===== config.mk =====
export PLATFORM = ihp-sg13g2
export DESIGN_NAME = time_adjust
export DESIGN_NICKNAME = d
export VERILOG_FILES = /design/src/rtl/time_adjust.sv
export SDC_FILE = /design/constraint.sdc
export NUM_CORES = 1
export LEC_CHECK = 0
export BUFFER_PORTS_ARGS = -buffer_cell sg13g2_buf_2
export CAP_MARGIN = 5
export CORE_ASPECT_RATIO = 2
export CORE_MARGIN = 25
export CORE_UTILIZATION = 40
export CTS_CLUSTER_DIAMETER = 80
export DETAILED_ROUTE_END_ITERATION = 8
export GPL_ROUTABILITY_DRIVEN = 0
export PLACE_DENSITY_LB_ADDON = 0.3
export SLEW_MARGIN = 15
export SYNTH_ARGS = -nofsm -noshare
export SYNTH_HDL_FRONTEND = slang
export SYNTH_SLANG_ARGS = --single-unit

===== constraint.sdc =====
create_clock -name clk -period 1.6 [get_ports clk]
set_clock_uncertainty 0.15 [all_clocks]
set_input_delay 0.08 -clock clk [delete_from_list [all_inputs] [get_ports clk]]
set_output_delay 0.08 -clock clk [all_outputs]
set_load 0.03 [all_outputs]

===== src/rtl/time_adjust.sv =====
// ============================================================================
// Module   : time_adjust
// Brief    : Key-driven hour/minute/second editor with a one-cycle commit strobe.
// Revision : 1.0
// ============================================================================
`default_nettype none

module time_adjust #(
  parameter int REPEAT_CYCLES = 5,
  parameter int HOUR_MAX      = 23,
  parameter int MS_MAX        = 59
) (
  input  logic       clk,
  input  logic       reset,
  input  logic [2:0] add_select,
  input  logic       adj_en,
  input  logic [4:0] cur_hour,
  input  logic [5:0] cur_min,
  input  logic [5:0] cur_sec,
  output logic [4:0] set_hour,
  output logic [5:0] set_min,
  output logic [5:0] set_sec,
  output logic [1:0] field_sel,
  output logic       adjusting,
  output logic       set_valid
);

  localparam logic [1:0] S_IDLE = 2'd0;
  localparam logic [1:0] S_ADJ  = 2'd1;
  localparam logic [1:0] S_REP  = 2'd2;

  localparam int             c_CNT_W    = (REPEAT_CYCLES > 2) ? $clog2(REPEAT_CYCLES) : 1;
  localparam logic [c_CNT_W-1:0] c_REP_LAST = c_CNT_W'(REPEAT_CYCLES - 1);
  localparam logic [4:0]     c_HOUR_MAX = 5'(HOUR_MAX);
  localparam logic [5:0]     c_MS_MAX   = 6'(MS_MAX);

  logic [1:0]         r_state;
  logic               r_en_prev;
  logic [2:0]         r_sel_prev;
  logic [c_CNT_W-1:0] r_rep_cnt;

  logic       w_en_rise, w_en_fall, w_inc_evt, w_fld_evt, w_long_lvl;
  logic       w_rep_due, w_do_inc;
  logic [4:0] w_hour_inc;
  logic [5:0] w_min_inc, w_sec_inc;

  assign w_en_rise  =  adj_en & ~r_en_prev;
  assign w_en_fall  = ~adj_en &  r_en_prev;
  assign w_inc_evt  = (add_select == 3'b001) && (r_sel_prev != 3'b001);
  assign w_fld_evt  = (add_select == 3'b010) && (r_sel_prev != 3'b010);
  assign w_long_lvl = (add_select == 3'b100);
  assign w_rep_due  = (r_rep_cnt == c_REP_LAST);

  // Single increment point shared by press, first long-press step and auto-repeat.
  assign w_do_inc = ((r_state == S_ADJ) && !w_en_fall &&
                     (w_inc_evt || (!w_fld_evt && w_long_lvl))) ||
                    ((r_state == S_REP) && !w_en_fall && w_long_lvl && w_rep_due);

  // Out-of-range values loaded from the live counter wrap on their first increment.
  assign w_hour_inc = (set_hour >= c_HOUR_MAX) ? 5'd0 : set_hour + 5'd1;
  assign w_min_inc  = (set_min  >= c_MS_MAX)   ? 6'd0 : set_min  + 6'd1;
  assign w_sec_inc  = (set_sec  >= c_MS_MAX)   ? 6'd0 : set_sec  + 6'd1;

  assign adjusting = (r_state != S_IDLE);

  always_ff @(posedge clk or posedge reset) begin
    if (reset) begin
      r_en_prev  <= 1'b0;
      r_sel_prev <= 3'b000;
    end else begin
      r_en_prev  <= adj_en;
      r_sel_prev <= add_select;
    end
  end

  always_ff @(posedge clk or posedge reset) begin
    if (reset) begin
      r_state   <= S_IDLE;
      r_rep_cnt <= '0;
      field_sel <= 2'd0;
      set_valid <= 1'b0;
    end else begin
      set_valid <= 1'b0;
      case (r_state)
        S_IDLE: begin
          if (w_en_rise) begin
            field_sel <= 2'd0;
            r_state   <= S_ADJ;
          end
        end
        S_ADJ: begin
          if (w_en_fall) begin
            set_valid <= 1'b1;
            r_state   <= S_IDLE;
          end else if (w_inc_evt) begin
            r_state <= S_ADJ;
          end else if (w_fld_evt) begin
            field_sel <= (field_sel == 2'd2) ? 2'd0 : field_sel + 2'd1;
          end else if (w_long_lvl) begin
            r_rep_cnt <= '0;
            r_state   <= S_REP;
          end
        end
        S_REP: begin
          if (w_en_fall) begin
            set_valid <= 1'b1;
            r_state   <= S_IDLE;
          end else if (!w_long_lvl) begin
            r_state <= S_ADJ;
          end else if (w_rep_due) begin
            r_rep_cnt <= '0;
          end else begin
            r_rep_cnt <= r_rep_cnt + 1'b1;
          end
        end
        default: r_state <= S_IDLE;
      endcase
    end
  end

  always_ff @(posedge clk or posedge reset) begin
    if (reset) begin
      set_hour <= 5'd0;
      set_min  <= 6'd0;
      set_sec  <= 6'd0;
    end else if ((r_state == S_IDLE) && w_en_rise) begin
      set_hour <= cur_hour;
      set_min  <= cur_min;
      set_sec  <= cur_sec;
    end else if (w_do_inc) begin
      case (field_sel)
        2'd0:    set_hour <= w_hour_inc;
        2'd1:    set_min  <= w_min_inc;
        default: set_sec  <= w_sec_inc;
      endcase
    end
  end

endmodule

`default_nettype wire

==> results of run 1 <==
==> routing by layer <==
layer / part of all wire, % / vias to the layer above
Metal5: 0 / -
Metal4: 4.4 / 0
Metal3: 34 / 62
Metal2: 61 / 806
Metal1: - / 991
==> repair_timing <==
item	4_1_cts	5_1_grt
endpoints found under the hold margin	23	0
endpoints found under the setup margin	0	5
hold buffers	21	0
gates resized for setup	0	1
setup buffers	0	3
==> where the power goes <==
group	total, mW	internal, mW	switching, mW
Combinational	0.968	0.382	0.585
Sequential	1.46	1.26	0.195
Clock	0.386	0.210	0.176
Total	2.81	1.86	0.956
==> registers in the layout, indices dropped and copies added, names as in the netlist <==
signal      count
r_en_prev       1
set_min         6
r_state         2
r_sel_prev      3
set_hour        5
set_sec         6
r_rep_cnt       3
set_valid       1
field_sel       2
==> final cells by class <==
type | instances | area, sq um
fill | 468 | 3660
multi-input combinational | 164 | 1610
sequential | 29 | 1420
timing repair buffer | 83 | 884
clock buffer | 9 | 131
inverter | 22 | 122
clock inverter | 3 | 16.3
==> critical path, cell delays in order <==
cell and delay, ps:
dlygate4sd3_1 360, buf_2 90, inv_1 60, nand3b_1 160, nor4_2 200, o21ai_1 90
buf_4 100, buf_1 70, or4_1 200, nand4_1 40
==> worst max path at each step <==
stage | endpoint | slack [ps]
floorplan | set_min[2]$_DFFE_PP0P_ | 330
global placement | set_min[1]$_DFFE_PP0P_ | 130
detailed placement | set_min[0]$_DFFE_PP0P_ | 130
CTS | set_min[0]$_DFFE_PP0P_ | 50
global route | set_min[2]$_DFFE_PP0P_ | 50
finish | set_min[2]$_DFFE_PP0P_ | 110
==> kinds of logic after synthesis <==
logic type                Yosys count
xor gates and xnor gates            1
buffers and inverters              29
and+or+nand+nor                   103
muxes                               1
AOI/OAI and AO/OA                  59
DFF                                29
==> stage by stage <==
stage	power, mW	setup WS (ps)	hold WS [ps]	cell area [sq um]
after floorplan	2.08	328	-37.8	3240
after global routing	3.00	50.6	52.8	4190
final	2.81	111	46.0	4190
after CTS	2.84	48.0	49.2	4160
after detailed placement	2.41	132	42.3	3670
after global placement	2.40	128	42.8	3670
==> cell usage in the layout, fill, tap and decap left out <==
master	count
inv_1	24
or4_1	6
nand2b_1	4
a21oi_1	20
nor2_2	2
a21o_2	1
mux2_1	1
nand3b_1	2
a21oi_2	2
dfrbpq_1	29
nor4_1	5
a21o_1	3
nor2_1	12
a22oi_1	12
dlygate4sd3_1	21
o21ai_1	21
nor4_2	1
and3_1	4
buf_4	10
nand2_1	21
or3_2	1
or2_1	3
nand2_2	1
nor3_1	4
nor2b_1	5
or3_1	2
buf_1	15
xnor2_1	1
buf_2	46
nand3_1	14
and2_1	6
nand4_1	8
inv_2	1
nor3_2	2
==> run summary, run 1 <==
run status -> complete, no violations
Reg2Reg Setup Slack -> 190 ps
Synth top area share -> 43.9%
Final nets -> 332
RSZ-0062 raised after global routing -> false
Placed Cells -> 274
Metal2 wire length -> 4490 um
initial core utilization -> 41.3%
gr ovfl total -> 0
crit path DAT -> 1440 ps
Tapcells -> 0
area grow syn2layout -> 29.4%
CTS Sinks -> 29
clock root buffer -> buf_4
Syn Inst Count -> 222
worst flop-to-flop path endpoint -> set_min[1]$_DFFE_PP0P_
mux share of post-synthesis cell area -> 0.561%
vias per std cell -> 6.00
Num CTS Buffers -> 9
routing usage on Metal3 -> 6.42%
Bufs on Longest Clock Path -> 2
first-pass GRT wire length -> 11500 um
Metal4 Track Usage GR -> 0.189%
CP startpoint kind -> input port
GRT Total Usage -> 5.37%
Yosys top cell by area -> dfrbpq_1
main combinational cell family by area after synthesis -> simple AND/OR/NAND/NOR gates
post-synthesis compound-gate area fraction -> 18.0%
H-tree levels -> 3
syn_nets -> 245
reg2reg path depth -> 7
largest cells by area after synthesis -> dfrbpq_1, o21ai_1, a21oi_1, nand2_1, a22oi_1
cell with the most instances after synthesis -> dfrbpq_1
Detailed Route WL -> 7330 um
Metal3 wire length -> 2510 um
synthesized cell area -> 3240 sq um
DRT iter0 DRCs -> 117
CTS tree -> built
count of cell types in the netlist -> 32
pins over their fanout limit -> 0
synth warn -> 1
share of layout cells above drive strength 1 -> 21.6%
Metal4 wire len -> 319 um
Yosys reg bits -> 29
largest net degree at the start of global routing -> 9
max-cap violations -> 0
busiest layer in global routing -> Metal2
Seq/Total Area, Yosys -> 43.9%
Chip Width -> 114 um
Req. time, crit path -> 1550 ps
boundary pin count -> 44
Hold Vio Cnt, Final -> 0
Clk Latency, worst-skew pair -> 230 ps
I/O Buffers -> 43
VDD IR max -> 5970 uV
critical path class -> input port to flip-flop
FP Rows -> 33
Rel. slew slack -> 85.2%
via count of the first global-routing pass -> 1780
final setup violation count -> 0
reg2reg start -> r_state[1]$_DFFE_PP0P_
fin cells -> 310
GR Util Metal2 -> 16.0%
die area -> 20100 sq um
final setup TNS -> 0 ps
commonest cells in the netlist -> dfrbpq_1, inv_1, nand2_1, o21ai_1, a21oi_1
first element of the critical path -> add_select[2]
Via Count -> 1859
fin crit share -> 93.1%
Finished Core Util -> 53.4%
antenna violations before repair -> 0
routed len/inst -> 23.6 um
worst-margin pin slew -> 370 ps
Antenna diodes -> 0
leak pwr -> 250 nW
clock transition at the registers of the reported paths -> 40 ps
xor/xnor share of the synthesized area -> 0.448%
DR pass1 iterations -> 4
DRT antenna net count -> 0
ys flop type -> dfrbpq_1
Simple-Gate Fraction of Synth Area -> 30.8%
Fmax -> 672 MHz
Mapped Avg Cell Area -> 14.6 sq um
core area -> 7840 sq um
DRC viols -> 0
Final Max Tran Viols -> 0
HPWL Detailed -> 5740 um
final worst path period need -> 1490 ps
hold crit path type -> input port to async pin
Die Ht -> 177 um
critical-path maximum fanout -> 5
Crit. End Element -> flip-flop
Power Dens Cells -> 671 nW/um^2
Note: power is estimated with default switching activity, not from simulation.
==> run 2, diff against run 1 <==
CORE_ASPECT_RATIO = 0.7   (was 2)
clock period = 1.5 ns   (was 1.6 ns; I/O delays follow)
==> run 2 against run 1 <==
Compared with the run above:
- register-to-register slack worse by 60 ps
- sequential share of layout area is 0.48 points lower
- worst setup slack worse by 23 ps
- final cell count is 1.6% higher
- combinational power is 7% higher
- design area is 1.4% higher
- count of clock-buffer cells in the layout stayed put
- critical endpoint is now set_min[0]$_DFFE_PP0P_
- highest routed layer is now Metal5
==> run summary, run 2 (synthesis results as in run 1) <==
run status -> complete, no violations
commonest non-fill, non-tap cell in the layout -> buf_2
first-pass GRT wire length -> 11800 um
pins over their fanout limit -> 0
Reg2Reg Setup Slack -> 130 ps
area grow syn2layout -> 31.2%
Antenna diodes -> 0
Via Count -> 1883
DRC viols -> 0
via count of the first global-routing pass -> 1923
final setup violation count -> 0
Final nets -> 337
Crit. End Element -> flip-flop
top flop regs -> set_min (6), set_sec (6), set_hour (5)
core area -> 7690 sq um
gr ovfl total -> 0
Rel. slew slack -> 90.4%
CP max stage delay -> 360 ps
Final Max Tran Viols -> 0
CP Cell Sequence -> dlygate4sd3_1 -> buf_2 -> nand3b_1 -> nor4_2 -> o21ai_1 -> buf_8 -> buf_1 -> or3_1 -> nand3_1
Setup crit end -> set_min[0]$_DFFE_PP0P_
largest net degree at the start of global routing -> 9
worst flop-to-flop path endpoint -> set_min[0]$_DFFE_PP0P_
fin crit share -> 94.1%
Clk Latency, worst-skew pair -> 230 ps
CTS Sinks -> 29
CP top delay family -> buffers and inverters
initial core utilization -> 42.1%
first element of the critical path -> add_select[1]
die area -> 19700 sq um
reg2reg start -> r_state[0]$_DFFE_PP0P_
H-tree levels -> 3
DRT iter0 DRCs -> 57
routed len/inst -> 23.2 um
Chip Width -> 158 um
Power Dens Cells -> 710 nW/um^2
CP startpoint kind -> input port
boundary pin count -> 44
share of layout cells above drive strength 1 -> 21.3%
Metal2 wire length -> 3560 um
clock root buffer -> buf_4
clock transition at the registers of the reported paths -> 40 ps
Power, Total -> 3.02 mW
Tapcells -> 0
HPWL Detailed -> 5610 um
crit path DAT -> 1370 ps
critical-path maximum fanout -> 8
Hold Path Cell Cnt -> 4
Detailed Route WL -> 7320 um
CTS tree -> built
Num CTS Buffers -> 9
most frequent cells in the layout -> buf_2, dfrbpq_1, inv_1
CP bufs+invs -> 4
worst-margin pin slew -> 240 ps
reg2reg path depth -> 8
antenna violations before repair -> 0
critical path class -> input port to flip-flop
Metal4 wire len -> 107 um
hold crit path type -> input port to flip-flop
Metal3 wire length -> 3650 um
Levels on crit path -> 9
Die Ht -> 125 um
DRT antenna net count -> 0
DR pass1 iterations -> 4
GRT Total Usage -> 5.28%
Req. time, crit path -> 1460 ps
max-cap violations -> 0
vias per std cell -> 5.98
Hold WS -> 32.9 ps
Fmax -> 708 MHz
cell at the slowest stage of the critical path -> dlygate4sd3_1
FP Rows -> 19
Bufs on Longest Clock Path -> 2
Hold Vio Cnt, Final -> 0
VDD IR max -> 11100 uV
final worst path period need -> 1410 ps
I/O Buffers -> 43
leak pwr -> 240 nW
-- run 2: cell count changes in the layout (fill, tap and decap cells not counted) --
cell   previous run  this run
buf_2            46        45
buf_1            15        20
buf_4            10         9
buf_8             0         2
-- run 2: layout make-up --
| class | count | area, sq um |
|---|---|---|
| Timing Repair Buffer | 88 | 943 |
| Clock buffer | 9 | 131 |
| Multi-Input combinational cell | 164 | 1610 |
| Sequential cell | 29 | 1420 |
| Fill cell | 446 | 3440 |
| Inverter | 22 | 122 |
| Clock inverter | 3 | 16.3 |
-- run 2: how the worst min path moves through the flow --
stage	startpoint	to
2_1_floorplan	adj_en	r_en_prev$_DFF_PP0_
3_3_place_gp	adj_en	r_en_prev$_DFF_PP0_
3_5_place_dp	adj_en	r_en_prev$_DFF_PP0_
4_1_cts	add_select[2]	r_state[1]$_DFFE_PP0P_
5_1_grt	add_select[2]	r_state[1]$_DFFE_PP0P_
6_report	add_select[2]	r_state[1]$_DFFE_PP0P_
-- run 2: stage by stage --
step                      utilization, %  worst slack (ps)  setup TNS [ps]  cells  instance area [sq um]
after CTS                           54.1              31.7               0    308                   4160
final                               55.3              88.2               0    315                   4250
after detailed placement            47.7              61.1               0    275                   3670
after floorplan                        -               228               0    222                   3240
after global routing                55.3             -12.8           -17.2    315                   4250
after global placement              47.7              77.5               0    275                   3670
-- run 2: metal layers --
metal	share of wire [%]	global-route usage, %	up-vias
Metal1	-	-	996
Metal2	49	11.8	854
Metal3	50	9.49	31
Metal4	1.5	0	2
Metal5	0.068	0	-
-- run 2: worst register-to-register path: stages, from the launching register on --
cell      delay (ps)
dfrbpq_1         230
nor2_2            80
nand4_1          180
a21oi_2          120
o21ai_1          110
buf_8            110
buf_1             80
or3_1            140
nand3_1           40
-- run 2: where the power goes --
part	total, mW	internal, mW	switching (mW)
clock network	0.417	0.225	0.193
logic	1.04	0.419	0.621
registers	1.56	1.35	0.211
-- run 2: timing repair --
| action | in CTS | in global routing |
|---|---|---|
| gates resized for setup | 0 | 2 |
| endpoints found under the setup margin | 0 | 10 |
| endpoints found under the hold margin | 23 | 0 |
| setup buffers | 0 | 7 |
| hold buffers | 21 | 0 |
